**config.mk**
```make
export PLATFORM = ihp-sg13g2
export DESIGN_NAME = csa_pipe_addsub
export DESIGN_NICKNAME = d
export VERILOG_FILES = /design/src/rtl/csa_pipe_addsub_pkg.sv /design/src/rtl/csa_pipe_addsub_seg.sv /design/src/rtl/csa_pipe_addsub.sv
export SDC_FILE = /design/constraint.sdc
export NUM_CORES = 1
export LEC_CHECK = 0
export BUFFER_PORTS_ARGS = -buffer_cell sg13g2_buf_2
export CORE_AREA = 18 18 153 156
export DETAILED_ROUTE_END_ITERATION = 10
export DIE_AREA = 0 0 171 174
export PLACE_DENSITY_LB_ADDON = 0.3
export SYNTH_ARGS = -nofsm -noshare
export SYNTH_HDL_FRONTEND = slang
export SYNTH_SLANG_ARGS = --single-unit
```
**constraint.sdc**
```tcl
create_clock -name clk -period 2.63 [get_ports clk]
set_input_delay 0.6575 -clock clk [delete_from_list [all_inputs] [get_ports clk]]
set_output_delay 0.6575 -clock clk [all_outputs]
set_load 0.005 [all_outputs]
```
**src/rtl/csa_pipe_addsub_pkg.sv**
```systemverilog
`default_nettype none
// ============================================================================
// Module      : alu_pkg
// Description : Shared types and helpers for the pipelined carry-select
//               adder/subtractor: flag bit positions, packed flag struct
//               and the signed saturation constant generator.
// Ports       : none (package)
// Revision    : 1.0 - initial release
// ============================================================================
package alu_pkg;

    localparam int FLAG_CARRY = 0;
    localparam int FLAG_OVF   = 1;

    // Widest datapath the saturation helper can produce a constant for.
    localparam int SAT_MAX_W = 64;
    localparam logic [SAT_MAX_W-1:0] SAT_ONE = {{(SAT_MAX_W-1){1'b0}}, 1'b1};

    // Bit 1 = signed overflow, bit 0 = carry out (carry = 1 means no borrow).
    typedef struct packed {
        logic ovf;
        logic carry;
    } alu_flags_t;

    // Saturation value for a width-bit signed result: most negative value when
    // the sign operand is negative, most positive value otherwise. Callers
    // truncate the result to their own width.
    function automatic logic [SAT_MAX_W-1:0] sat_value(input logic sign, input int width);
        logic [SAT_MAX_W-1:0] msb_only;
        msb_only = SAT_ONE << (width - 1);
        return sign ? msb_only : (msb_only - SAT_ONE);
    endfunction

endpackage
`default_nettype wire

```
**src/rtl/csa_pipe_addsub_seg.sv**
```systemverilog
`default_nettype none
// ============================================================================
// Module      : csa_seg
// Description : Combinational carry-select segment. Every BLK-bit block
//               computes its sum for carry-in 0 and 1; the carry rippling
//               in from the previous block picks one result.
// Ports       : a, b      segment operand bits (b already inverted for sub)
//               cin       carry into the segment LSB
//               sum       segment sum bits
//               cout      carry out of the segment MSB
//               c_msb_in  carry into the segment MSB (overflow detection)
// Revision    : 1.0 - initial release
// ============================================================================
module csa_seg #(
    parameter int SEG_W = 16,
    parameter int BLK   = 4
) (
    input  logic [SEG_W-1:0] a,
    input  logic [SEG_W-1:0] b,
    input  logic             cin,
    output logic [SEG_W-1:0] sum,
    output logic             cout,
    output logic             c_msb_in
);

    localparam int NBLK = SEG_W / BLK;
    localparam logic [BLK:0] BLK_ONE = {{BLK{1'b0}}, 1'b1};

    logic [NBLK:0] carry;

    assign carry[0] = cin;

    for (genvar j = 0; j < NBLK; j++) begin : g_blk
        logic [BLK:0] sum_c0;
        logic [BLK:0] sum_c1;

        assign sum_c0 = {1'b0, a[j*BLK +: BLK]} + {1'b0, b[j*BLK +: BLK]};
        assign sum_c1 = {1'b0, a[j*BLK +: BLK]} + {1'b0, b[j*BLK +: BLK]} + BLK_ONE;

        assign sum[j*BLK +: BLK] = carry[j] ? sum_c1[BLK-1:0] : sum_c0[BLK-1:0];
        assign carry[j+1]        = carry[j] ? sum_c1[BLK]     : sum_c0[BLK];
    end

    assign cout = carry[NBLK];
    // The carry entering a bit position equals a ^ b ^ sum at that position.
    assign c_msb_in = a[SEG_W-1] ^ b[SEG_W-1] ^ sum[SEG_W-1];

endmodule
`default_nettype wire

```
**src/rtl/csa_pipe_addsub.sv**
```systemverilog
`default_nettype none
// ============================================================================
// Module      : csa_pipe_addsub
// Description : Pipelined carry-select adder/subtractor. The WIDTH-bit
//               operation is cut into STAGES segments; each segment adds its
//               slice and registers the carry, the finished low sum bits and
//               the still-unprocessed high operand bits. One op in / one op
//               out per cycle, global stall on output backpressure.
//               Optional signed saturation: define CSA_SAT_EN.
// Ports       : clk, rst_n                 clock, async active-low reset
//               in_valid/in_ready          operand handshake
//               in_a, in_b, in_cin, in_sub operands and operation select
//               out_valid/out_ready        result handshake
//               out_sum, out_flags         result and {overflow, carry}
// Revision    : 1.0 - initial release
// ============================================================================
module csa_pipe_addsub
    import alu_pkg::*;
#(
    parameter int WIDTH  = 32,
    parameter int BLK    = 4,
    parameter int STAGES = 2
) (
    input  logic             clk,
    input  logic             rst_n,
    input  logic             in_valid,
    output logic             in_ready,
    input  logic [WIDTH-1:0] in_a,
    input  logic [WIDTH-1:0] in_b,
    input  logic             in_cin,
    input  logic             in_sub,
    output logic             out_valid,
    input  logic             out_ready,
    output logic [WIDTH-1:0] out_sum,
    output logic [1:0]       out_flags
);

    localparam int SEG = WIDTH / STAGES;

    if ((WIDTH % (STAGES * BLK)) != 0) begin : g_cfg_err_div
        $error("csa_pipe_addsub: WIDTH must be a multiple of STAGES*BLK");
    end
    if ((STAGES < 1) || (STAGES > (WIDTH / BLK))) begin : g_cfg_err_stages
        $error("csa_pipe_addsub: STAGES must be within 1..WIDTH/BLK");
    end
`ifdef CSA_SAT_EN
    if (WIDTH > SAT_MAX_W) begin : g_cfg_err_sat
        $error("csa_pipe_addsub: saturation supports WIDTH up to SAT_MAX_W");
    end
`endif

    logic             out_valid_q, out_valid_d;
    logic [WIDTH-1:0] out_sum_q, out_sum_d;
    alu_flags_t       flags_q, flags_d;
    logic             advance;

    // Results leaving the last segment, before the output register.
    logic             last_v;
    logic [WIDTH-1:0] last_sum;
    logic             last_carry;
    logic             last_ovf;
`ifdef CSA_SAT_EN
    logic             last_sign;
`endif

    // Whole pipeline moves in lockstep; a stalled output freezes every stage.
    assign advance  = !out_valid_q || out_ready;
    assign in_ready = advance;

    for (genvar k = 0; k < STAGES; k++) begin : g_stage
        localparam int LO = k * SEG;
        localparam int HI = LO + SEG;

        logic [WIDTH-1:LO] src_a;
        logic [WIDTH-1:LO] src_b;
        logic              src_c;
        logic              src_v;
        logic [HI-1:0]     acc;
        logic [SEG-1:0]    seg_sum;
        logic              seg_cout;
        logic              seg_cmsb;

        csa_seg #(
            .SEG_W (SEG),
            .BLK   (BLK)
        ) u_seg (
            .a        (src_a[HI-1:LO]),
            .b        (src_b[HI-1:LO]),
            .cin      (src_c),
            .sum      (seg_sum),
            .cout     (seg_cout),
            .c_msb_in (seg_cmsb)
        );

        if (k == 0) begin : g_src
            // Subtraction is A + ~B + 1, so the carry-in is forced high.
            assign src_a = in_a;
            assign src_b = in_sub ? ~in_b : in_b;
            assign src_c = in_sub | in_cin;
            assign src_v = in_valid;
            assign acc   = seg_sum;
        end else begin : g_src
            assign src_a = g_stage[k-1].g_reg.a_q;
            assign src_b = g_stage[k-1].g_reg.b_q;
            assign src_c = g_stage[k-1].g_reg.carry_q;
            assign src_v = g_stage[k-1].g_reg.valid_q;
            assign acc   = {seg_sum, g_stage[k-1].g_reg.sum_q};
        end

        if (k < STAGES - 1) begin : g_reg
            logic [WIDTH-1:HI] a_q, a_d;
            logic [WIDTH-1:HI] b_q, b_d;
            logic [HI-1:0]     sum_q, sum_d;
            logic              carry_q, carry_d;
            logic              valid_q, valid_d;
            logic              cmsb_unused;

            // Only the top segment needs the MSB carry-in.
            assign cmsb_unused = seg_cmsb;

            always_comb begin
                a_d     = a_q;
                b_d     = b_q;
                sum_d   = sum_q;
                carry_d = carry_q;
                valid_d = valid_q;
                if (advance) begin
                    a_d     = src_a[WIDTH-1:HI];
                    b_d     = src_b[WIDTH-1:HI];
                    sum_d   = acc;
                    carry_d = seg_cout;
                    valid_d = src_v;
                end
            end

            always_ff @(posedge clk or negedge rst_n) begin
                if (!rst_n) begin
                    a_q     <= '0;
                    b_q     <= '0;
                    sum_q   <= '0;
                    carry_q <= 1'b0;
                    valid_q <= 1'b0;
                end else begin
                    a_q     <= a_d;
                    b_q     <= b_d;
                    sum_q   <= sum_d;
                    carry_q <= carry_d;
                    valid_q <= valid_d;
                end
            end
        end else begin : g_last
            assign last_v     = src_v;
            assign last_sum   = acc;
            assign last_carry = seg_cout;
            assign last_ovf   = seg_cout ^ seg_cmsb;
`ifdef CSA_SAT_EN
            assign last_sign  = src_a[WIDTH-1];
`endif
        end
    end

    always_comb begin
        out_valid_d = out_valid_q;
        out_sum_d   = out_sum_q;
        flags_d     = flags_q;
        if (advance) begin
            out_valid_d   = last_v;
            flags_d.ovf   = last_ovf;
            flags_d.carry = last_carry;
`ifdef CSA_SAT_EN
            // Flags keep the raw result; only the sum is clamped.
            out_sum_d     = last_ovf ? WIDTH'(sat_value(last_sign, WIDTH)) : last_sum;
`else
            out_sum_d     = last_sum;
`endif
        end
    end

    always_ff @(posedge clk or negedge rst_n) begin
        if (!rst_n) begin
            out_valid_q <= 1'b0;
            out_sum_q   <= '0;
            flags_q     <= '0;
        end else begin
            out_valid_q <= out_valid_d;
            out_sum_q   <= out_sum_d;
            flags_q     <= flags_d;
        end
    end

    assign out_valid = out_valid_q;
    assign out_sum   = out_sum_q;
    assign out_flags = flags_q;

endmodule
`default_nettype wire

```
==> Word-level counts from Yosys, hierarchy flattened <==
Cells that the tools add are included.
{ "word_totals": {"regBits": 85, "inputBits": 70, "out_inout_bits": 36, "elab_cells": 49} }
{ "op_classes": {"addsub": 16, "mux": 17, "n_bitwise": 5, "n_reduce_logical": 2} }
{ "ops": {"columns": ["cell", "count"], "rows": [
  ["adder 4 x 4 -> 5 bit", 8],
  ["adder 5 x 1 -> 5 bit, second input constant", 8],
  ["two-way mux 32 bit", 1],
  ["two-way mux 4 bit", 8],
  ["NOT 32 bit", 1],
  ["two-way mux 1 bit", 8],
  ["bitwise XOR 1 bit", 3],
  ["zero test 1 bit", 1],
  ["logical OR 1 bit", 1],
  ["bitwise OR 1 bit", 1]
]} }

==> Depth between registers and ports, before layout <==
Gate-level depths: netlist of the first run.
{ "depth": {"word_depth": 8, "mapped_depth": 14, "mapped_depth_nobuf": 10} }

==> Modules after synthesis <==
From an unflattened synthesis of the first run, not the netlist that was laid out.
{ "unflattened": {"cells_unflattened": 521, "area_unflattened_um2": 9775.8} }
{ "modules_own_cells": {"columns": ["module", "n_inst", "cells_each", "area_each_um2", "seq_area_each_um2"], "rows": [
  ["csa_pipe_addsub", 1, 219, 6560.9, 4164.0],
  ["csa_seg", 2, 151, 1607.4, 0.0]
]} }

==> Least setup slack after synthesis of the first run <==
Ideal clock, no wire load.
{ "synth_timing": {"path_type": "input to register", "from": "input in_a[0]", "to": "register g_stage[0].g_reg.sum_q[9]", "setup_time_ps": 121, "t_arrival_ps": 2065, "required_time_ps": 2509, "path_slack_ps": 445, "cell_stages": 13, "path_buffers": 3, "cell_sequence": "buf_8 -> a21o_1 -> a21o_1 -> a221oi_1 -> o21ai_1 -> o21ai_1 -> nand3_1 -> buf_4 -> a21o_1 -> buf_2 -> mux2_1 -> and4_1 -> nor3_1"} }
{ "synth_between": {"elab_chain_cells": 5} }
{ "synth_rtl": {"columns": ["item", "line", "text"], "rows": [
  ["start, declared", "csa_pipe_addsub.sv:28", "input logic [WIDTH-1:0] in_a,"],
  ["adder 4 x 4 -> 5 bit (*)", "csa_pipe_addsub_seg.sv:37, csa_pipe_addsub_seg.sv:38", null],
  ["adder 5 x 1 -> 5 bit", "csa_pipe_addsub_seg.sv:38", "assign sum_c1 = {1'b0, a[j*BLK +: BLK]} + {1'b0, b[j*BLK +: BLK]} + BLK_ONE;"],
  ["two-way mux 1 bit (*) (2 in series)", "csa_pipe_addsub_seg.sv:41", "assign carry[j+1] = carry[j] ? sum_c1[BLK] : sum_c0[BLK];"],
  ["two-way mux 4 bit (*)", "csa_pipe_addsub_seg.sv:40", "assign sum[j*BLK +: BLK] = carry[j] ? sum_c1[BLK-1:0] : sum_c0[BLK-1:0];"],
  ["end signal, assigned", "csa_pipe_addsub.sv:146", "sum_q <= sum_d;"],
  ["end, declared", "csa_pipe_addsub.sv:113", "logic [HI-1:0] sum_q, sum_d;"]
]} }
Mark *: on every way between the ends. The rest lies on a longest branch, timed or not.
A chain may end at the register's enable or synchronous reset.

==> Final worst setup path of the first run <==
{ "layout_timing": {"from": "register g_stage[0].g_reg.b_q[17] (netlist bit)", "to": "register flags_q (netlist bit out_flags[0])"} }
{ "layout_between": {"elab_chain_cells": 6} }
{ "layout_rtl": {"columns": ["item", "line", "text"], "rows": [
  ["start, declared", "csa_pipe_addsub.sv:112", "logic [WIDTH-1:HI] b_q, b_d;"],
  ["start signal, assigned", "csa_pipe_addsub.sv:139", "b_q <= '0;"],
  ["start signal, assigned", "csa_pipe_addsub.sv:145", "b_q <= b_d;"],
  ["adder 4 x 4 -> 5 bit (*)", "csa_pipe_addsub_seg.sv:37, csa_pipe_addsub_seg.sv:38", null],
  ["adder 5 x 1 -> 5 bit", "csa_pipe_addsub_seg.sv:38", null],
  ["two-way mux 1 bit (*) (4 in series)", "csa_pipe_addsub_seg.sv:41", null],
  ["end signal, assigned", "csa_pipe_addsub.sv:187", "flags_q <= flags_d;"],
  ["end, declared", "csa_pipe_addsub.sv:54", "alu_flags_t flags_q, flags_d;"]
]} }
Marks and branches as above.

==> summary.md, run 1 <==
| Metric | Value |
|---|---|
| Worst-case headroom to the max-slew limit | `0.830` |
| Number of global-route vias before repair | `4691` |
| 1st-iter DRT viols | `211` |
| Net count of the mapped netlist | `689` |
| Chip height | `174 um` |
| Beginning of the worst register-to-register path | `g_stage[0].g_reg.b_q[17]$_DFFE_PN0P_` |
| Metal2 global-route usage | `0.212` |
| Final setup slack of the worst path | `0.415 ns` |
| GRT Metal4 Usage | `0.00149` |
| Result of the run | `finished, violations left` |
| Critical path required time | `2.85 ns` |
| CP Launch Type | `register` |
| First-pass GRT wire length | `29.0 mm` |
| Worst Hold Margin | `0.284 ns` |
| Fraction of layout instances using a drive strength above 1 | `0.164` |
| Power per standard cell area | `373 nW/um2` |
| Count of endpoints failing hold in the final timing report | `0` |
| DR pass1 iterations | `4` |
| Shortest clock period the worst path allows after layout | `2.21 ns` |
| Boundary pin count | `106` |
| Proportion of netlist area held by the largest area contributor | `0.428` |
| R2R setup slack | `0.42 ns` |
| Maximum buffer depth of the clock tree | `2` |
| Number of max-fanout violations in the final report | `1` |
| Growth of design area from synthesis to finish | `14.1%` |
| Warnings from Yosys | `1` |
| Worst clock skew | `0.00361 ns` |
| Predominant post-synthesis flop cell | `sg13g2_dfrbpq_1` |
| PostCTS Resize Cnt | `0` |
| Via/cell ratio | `5.93` |
| Count of clock tree sinks | `85` |
| Violated checks | `fanout limit` |
| Synth cell types | `30` |
| Max IR drop VDD | `2.54 mV` |
| Overall track demand over capacity in global routing | `0.0823` |
| Pre-CTS setup slack | `0.127 ns` |
| Buffer cell driving the clock tree root | `sg13g2_buf_4` |
| Total wirelength of the detailed-routed design | `17.7 mm` |
| Syn avg cell area | `15.7 um2` |
| H-tree levels | `4` |
| Most frequent cells after synthesis | `sg13g2_dfrbpq_1 (85), sg13g2_o21ai_1 (70), sg13g2_nand2_1 (68)` |
| Antenna viol nets, final | `0` |
| Cell type with the highest aggregate area in the netlist | `sg13g2_dfrbpq_1` |
| Mapped Cells | `619` |
| Total congestion overflow after global routing | `0` |
| Total setup violations reported at the end of the flow | `0` |
| CTS tree | `built` |
| #FFs+latches synth | `85` |
| Arrival time at the worst endpoint | `2.44 ns` |
| Clock buffer count from CTS | `17` |
| Tapcell count | `0` |
| Global placement routability congestion | `0.522` |
| Number of vias after detailed routing | `4512` |
| Most instantiated library cell after synthesis | `sg13g2_dfrbpq_1` |
| Hold/Removal Path Class | `register to register` |
| Total instance count after detailed placement | `733` |
| Floorplan row count | `36` |
| Number of port buffers | `105` |
| Mapped Area | `9730 um2` |
| Terminus of the critical flop-to-flop path | `out_flags[0]$_DFFE_PN0P_` |
| Hold-fix buffer count after cts | `0` |
| Max Cap Violations | `0` |
| Clock-pin slew of the registers on the worst-case setup and hold paths | `0.03 ns` |
| Layout Utilization | `0.607` |
| Routed length on Metal2 | `9.80 mm` |
| Starting density of the core | `0.532` |
| Max Clock Freq | `452 MHz` |
| DRC errors left | `0` |
| Worst Max-Slew Pin Slew | `0.427 ns` |
| Pin count of the biggest net entering global routing | `17` |
| Final period util | `0.842` |
| Global routing Metal3 resource utilization | `0.125` |
| Most congested layer reported by global routing | `Metal2` |
| Leakage | `508 nW` |
| Top cells by area, synth | `sg13g2_dfrbpq_1 (43%), sg13g2_xnor2_1 (10%), sg13g2_o21ai_1 (6.5%), sg13g2_mux2_1 (6.3%), sg13g2_nand2_1 (5.1%)` |
| Detailed placement HPWL | `14.4 mm` |
| Highest fanout seen on the critical path | `6` |
| Die Footprint | `29800 um2` |
| Worst setup endpoint | `out_flags[0]$_DFFE_PN0P_` |
| Routed length on Metal3 | `7.63 mm` |
| Routed length per placed instance | `23.3 um` |
| CP Capture Type | `register` |
| Post-Route Setup TNS | `0 ns` |
| Cell Count, Final, Fillers Out | `761` |
| Buffers inserted during post-CTS setup optimization | `0` |
| Unrepaired setup endpoints after global routing | `no` |
| Number of max-slew violations in the final report | `0` |
| Number of nets in the layout | `822` |
| Metal4 WL | `319 um` |
| Diode insertion count for antenna repair | `0` |
| Initial antenna violation count | `0` |
| Placeable Area | `18300 um2` |
| Critical Path Start | `g_stage[0].g_reg.b_q[17]$_DFFE_PN0P_` |
| Seq/Total Area, Yosys | `0.428` |
| Number of cells on the worst reg-to-reg path | `10` |
| Clock latency on the worst-skew pair | `0.34 ns` |
| Crit Path Class | `register to register` |
| Fill cells | `1004` |
| Width of the die | `171 um` |
==> metal layers <==
layer	vias to the layer above	share of wire
Metal1	2420	-
Metal2	2018	0.55
Metal3	74	0.43
Metal4	0	0.018
Metal5	-	0
==> logic make-up after synthesis <==
group,after synthesis,synth area share
buffers and inverters,70,0.0569
AND/OR/NAND/NOR,196,0.171
multiplexers,34,0.0634
flip-flops,85,0.428
XOR/XNOR,97,0.145
AO/OA/AOI/OAI,137,0.136
==> flip-flops by register name, summed over array words and instances (netlist names) <==
register and count:
g_stage.g_reg.carry_q 1, g_stage.g_reg.sum_q 16, out_valid 1, g_stage.g_reg.a_q 16, out_sum 32, g_stage.g_reg.b_q 16
g_stage.g_reg.valid_q 1, out_flags 2
==> through the flow <==
stage	power [mW]	area, um2
after detailed placement	3.36	10700
after global placement	3.32	10700
after global routing	4.36	11100
final	4.14	11100
after floorplan	2.97	9730
after CTS	4.17	11100
==> cell type report <==
cell class,count,area [um2],share of cell area
Clock buffer,17,392,0.0353
Timing Repair Buffer,151,1300,0.117
Multi-Input combinational cell,464,5010,0.451
Sequential cell,85,4160,0.375
Inverter,33,180,0.0162
Clock inverter,11,59.9,0.00539
==> layout by cell type (no fill, tap or decap), types with 30 or more instances in the layout <==
master / synthesis / final
sg13g2_buf_2: 7 / 106
sg13g2_buf_1: 24 / 44
sg13g2_nor2_1: 43 / 43
sg13g2_o21ai_1: 70 / 70
sg13g2_xnor2_1: 67 / 67
sg13g2_a21oi_1: 43 / 43
sg13g2_nand2_1: 68 / 68
sg13g2_mux2_1: 34 / 34
sg13g2_inv_1: 33 / 44
sg13g2_xor2_1: 30 / 30
sg13g2_dfrbpq_1: 85 / 85
==> worst max-delay path, cell delays in order, from the launching register on <==
cell	delay [ns]
sg13g2_dfrbpq_1	0.24
sg13g2_xor2_1	0.12
sg13g2_and2_1	0.11
sg13g2_a221oi_1	0.31
sg13g2_a21oi_1	0.14
sg13g2_or4_1	0.31
sg13g2_a221oi_1	0.39
sg13g2_nor2_1	0.15
sg13g2_nor2_1	0.11
sg13g2_a21oi_1	0.09
sg13g2_mux2_1	0.12
==> how the worst min path moves through the flow <==
stage | from | endpoint | slack (ns) | cells past startpoint
detailed placement | out_sum[23]$_DFFE_PN0P_ | out_sum[23]$_DFFE_PN0P_ | 0.28 | 2
finish | out_sum[23]$_DFFE_PN0P_ | out_sum[23]$_DFFE_PN0P_ | 0.28 | 2
CTS | out_sum[23]$_DFFE_PN0P_ | out_sum[23]$_DFFE_PN0P_ | 0.29 | 2
global placement | g_stage[0].g_reg.valid_q$_DFFE_PN0P_ | out_valid$_DFFE_PN0P_ | 0.27 | 1
floorplan | g_stage[0].g_reg.sum_q[4]$_DFFE_PN0P_ | g_stage[0].g_reg.sum_q[4]$_DFFE_PN0P_ | 0.26 | 2
global route | out_sum[28]$_DFFE_PN0P_ | out_sum[28]$_DFFE_PN0P_ | 0.30 | 2
==> power by group <==
part | switching (mW) | total (mW) | internal [mW]
Clock | 0.333 | 0.804 | 0.471
Sequential | 0.156 | 2.36 | 2.21
Combinational | 0.479 | 0.971 | 0.492
Note: power is estimated with default switching activity, not from simulation.
==> run 2, diff against run 1 <==
--- a/config.mk
+++ b/config.mk
@@ -6,9 +6,9 @@
 export NUM_CORES = 1
 export LEC_CHECK = 0
 export BUFFER_PORTS_ARGS = -buffer_cell sg13g2_buf_2
-export CORE_AREA = 18 18 153 156
+export CORE_AREA = 18 18 156 159
 export DETAILED_ROUTE_END_ITERATION = 10
-export DIE_AREA = 0 0 171 174
+export DIE_AREA = 0 0 174 177
 export PLACE_DENSITY_LB_ADDON = 0.3
 export SYNTH_ARGS = -nofsm -noshare
 export SYNTH_HDL_FRONTEND = slang
==> constraint.sdc (replaced) <==
create_clock -name clk -period 2.02 [get_ports clk]
set_input_delay 0.505 -clock clk [delete_from_list [all_inputs] [get_ports clk]]
set_output_delay 0.505 -clock clk [all_outputs]
set_load 0.005 [all_outputs]
==> summary.md, run 2 (synthesis results as in run 1) <==
| Metric | Value |
|---|---|
| DRC errors left | `0 (unchanged)` |
| Placeable Area | `19300 um2 (+5.3%)` |
| Clock-pin slew of the registers on the worst-case setup and hold paths | `0.03 ns (about the same)` |
| H-tree levels | `4 (unchanged)` |
| Critical path required time | `2.19 ns (-0.66 ns)` |
| Worst Max-Slew Pin Slew | `0.294 ns (-0.133 ns)` |
| Count of endpoints failing hold in the final timing report | `0 (unchanged)` |
| Combinational power share | `0.219 (-0.016)` |
| Arrival time at the worst endpoint | `2.07 ns (-0.37 ns)` |
| Hold-fix buffer count after cts | `0 (unchanged)` |
| Routed length on Metal2 | `10.5 mm (+6.9%)` |
| Most common library cell in the layout ignoring fill and taps | `sg13g2_buf_2` |
| Sequential Power Share | `0.500 (-0.071)` |
| Worst Hold Margin | `0.283 ns (-0.000927 ns)` |
| Initial antenna violation count | `0 (unchanged)` |
| Via/cell ratio | `5.74 (-3.2%)` |
| CTS tree | `built` |
| Power per standard cell area | `509 nW/um2 (+37%)` |
| Routed length per placed instance | `22.7 um (-2.9%)` |
| DR pass1 iterations | `4 (unchanged)` |
| Total wirelength of the detailed-routed design | `19.0 mm (+7.1%)` |
| Terminus of the critical flop-to-flop path | `out_flags[0]$_DFFE_PN0P_` |
| Number of nets in the layout | `900 (+9.5%)` |
| Total congestion overflow after global routing | `0 (unchanged)` |
| Number of max-fanout violations in the final report | `1 (unchanged)` |
| Worst setup endpoint | `g_stage[0].g_reg.sum_q[14]$_DFFE_PN0P_` |
| Beginning of the worst register-to-register path | `g_stage[0].g_reg.b_q[16]$_DFFE_PN0P_` |
| Violated checks | `fanout limit` |
| Fraction of layout instances using a drive strength above 1 | `0.164 (+0.000224)` |
| Crit Path Class | `primary input to register` |
| Buffer cell driving the clock tree root | `sg13g2_buf_8` |
| Final period util | `0.942` |
| Cell with the largest stage delay on the worst path | `sg13g2_and4_1` |
| Boundary pin count | `106 (unchanged)` |
| Fill cells | `1000 (-0.40%)` |
| Global placement routability congestion | `0.544 (+4.2%)` |
| Number of vias after detailed routing | `4814 (+6.7%)` |
| Number of global-route vias before repair | `4952 (+5.6%)` |
| CP Launch Type | `primary input` |
| Diode insertion count for antenna repair | `0 (unchanged)` |
| Width of the die | `174 um (+1.8%)` |
| Cell Chain, Critical Path | `buf_4, xor2_1, buf_2, xor2_1, and3_1, o21ai_1, nand4_1, and4_1, a221oi_1, buf_2, nor4_2, buf_2, nand3_1, nand3_1` |
| Commonest non-fill, non-tap cells in the layout | `sg13g2_buf_2 (112), sg13g2_buf_1 (111), sg13g2_dfrbpq_1 (83)` |
| DP Area | `11100 um2 (+4.3%)` |
| Critical Path Start | `in_sub` |
| Detailed placement HPWL | `15.4 mm (+6.3%)` |
| Max Clock Freq | `526 MHz` |
| Worst clock skew | `0.00722 ns (+0.00361 ns)` |
| Clock latency on the worst-skew pair | `0.30 ns (-0.04 ns)` |
| Overall track demand over capacity in global routing | `0.0848 (+0.00245)` |
| First-pass GRT wire length | `30.4 mm (+5.1%)` |
| Metal4 WL | `496 um (+55%)` |
| Shortest clock period the worst path allows after layout | `1.90 ns` |
| Number of cells on the worst reg-to-reg path | `11 (+1)` |
| Starting density of the core | `0.505 (-0.0270)` |
| Hold/Removal Path Class | `register to register` |
| Routed length on Metal3 | `8.03 mm (+5.3%)` |
| R2R setup slack | `0.19 ns (-0.23 ns)` |
| Max Cap Violations | `0 (unchanged)` |
| Count of clock tree sinks | `85 (unchanged)` |
| Largest stage delay on the critical path | `0.18 ns (-0.21 ns)` |
| Number of port buffers | `105 (unchanged)` |
| Pin count of the biggest net entering global routing | `17 (unchanged)` |
| Clock buffer count from CTS | `17 (unchanged)` |
| Tapcell count | `0 (unchanged)` |
| Final std cell area, no fill | `12100 um2 (+9.3%)` |
| Highest fanout seen on the critical path | `6 (unchanged)` |
| Max IR drop VDD | `4.97 mV (+96%)` |
| Result of the run | `finished, violations left` |
| Number of max-slew violations in the final report | `0 (unchanged)` |
| Largest register FFs | `32 (unchanged)` |
| Cell internal pwr | `4.78 mW (+51%)` |
| Antenna viol nets, final | `0 (unchanged)` |
| Floorplan row count | `37 (+2.8%)` |
| Die Footprint | `30800 um2 (+3.5%)` |
| Power spent charging and discharging nets | `1.39 mW (+44%)` |
| Growth of design area from synthesis to finish | `24.7%` |
| Cell mode on critical path | `sg13g2_buf_2` |
| Sw Share | `0.226 (-0.00826)` |
| Worst-case headroom to the max-slew limit | `0.883 (+0.0532)` |
| Clock power frac | `0.281 (+0.087)` |
| Unrepaired setup endpoints after global routing | `yes` |
| CP Capture Type | `register` |
| Leakage | `529 nW (+4.1%)` |
| Total setup violations reported at the end of the flow | `0 (unchanged)` |
| Maximum buffer depth of the clock tree | `2 (unchanged)` |
| Chip height | `177 um (+1.7%)` |
| 1st-iter DRT viols | `244 (+16%)` |
-- run 2: metrics by stage --
step	TNS [ns]	utilization	total power, mW	std cells	setup WS [ns]
3_3_place_gp	-0.536	0.577	4.37	794	-0.118
3_5_place_dp	-1.53	0.577	4.43	794	-0.250
6_report	0	0.630	6.17	839	0.118
5_1_grt	-0.0383	0.630	6.47	839	-0.0275
4_1_cts	0	0.619	6.18	822	0.0589
2_1_floorplan	-0.00131	-	3.87	619	-0.00131
-- run 2: critical path, delay by kind of cell --
| kind | cells | cell delay, ns |
|---|---|---|
| compound gates | 2 | 0.12 |
| xor+xnor | 2 | 0.30 |
| buf+inv | 4 | 0.46 |
| simple gates | 6 | 0.69 |
-- run 2: timing repair --
action                     4_1_cts  5_1_grt
resized for setup                0       14
setup endpoints to repair        0       10
setup buffers                    0       17
-- run 2: worst min path at each step --
stage               cells past startpoint  slack (ns)                                    from                                      to
detailed placement                      2        0.28                 out_sum[20]$_DFFE_PN0P_                 out_sum[20]$_DFFE_PN0P_
global route                            2        0.30  g_stage[0].g_reg.sum_q[10]$_DFFE_PN0P_  g_stage[0].g_reg.sum_q[10]$_DFFE_PN0P_
floorplan                               2        0.26   g_stage[0].g_reg.sum_q[4]$_DFFE_PN0P_   g_stage[0].g_reg.sum_q[4]$_DFFE_PN0P_
CTS                                     1        0.28    g_stage[0].g_reg.valid_q$_DFFE_PN0P_                   out_valid$_DFFE_PN0P_
finish                                  2        0.28                 out_sum[20]$_DFFE_PN0P_                 out_sum[20]$_DFFE_PN0P_
global placement                        1        0.27    g_stage[0].g_reg.valid_q$_DFFE_PN0P_                   out_valid$_DFFE_PN0P_
-- run 2: final cells by class --
| type | instances | area (um2) | share of cell area |
|---|---|---|---|
| inverter | 33 | 180 | 0.0148 |
| multi-input combinational | 464 | 5010 | 0.413 |
| clock inverter | 11 | 59.9 | 0.00493 |
| sequential | 85 | 4170 | 0.343 |
| timing repair buffer | 229 | 1970 | 0.162 |
| clock buffer | 17 | 749 | 0.0617 |
-- run 2: power groups by stage --
| stage | Combinational, mW | Sequential, mW | Clock, mW |
|---|---|---|---|
| final | 1.35 | 3.09 | 1.73 |
| after global routing | 1.51 | 3.13 | 1.84 |
| after CTS | 1.33 | 3.09 | 1.76 |
| after detailed placement | 1.32 | 3.11 | 0 |
| after global placement | 1.28 | 3.09 | 0 |
| after floorplan | 0.830 | 3.04 | 0 |
-- run 2: metal layers --
layer | track usage | up-vias | part of all wire
Metal2 | 0.225 | 2143 | 0.55
Metal3 | 0.126 | 99 | 0.42
Metal5 | 0 | - | 0
Metal4 | 0.00164 | 0 | 0.026
Metal1 | - | 2572 | -
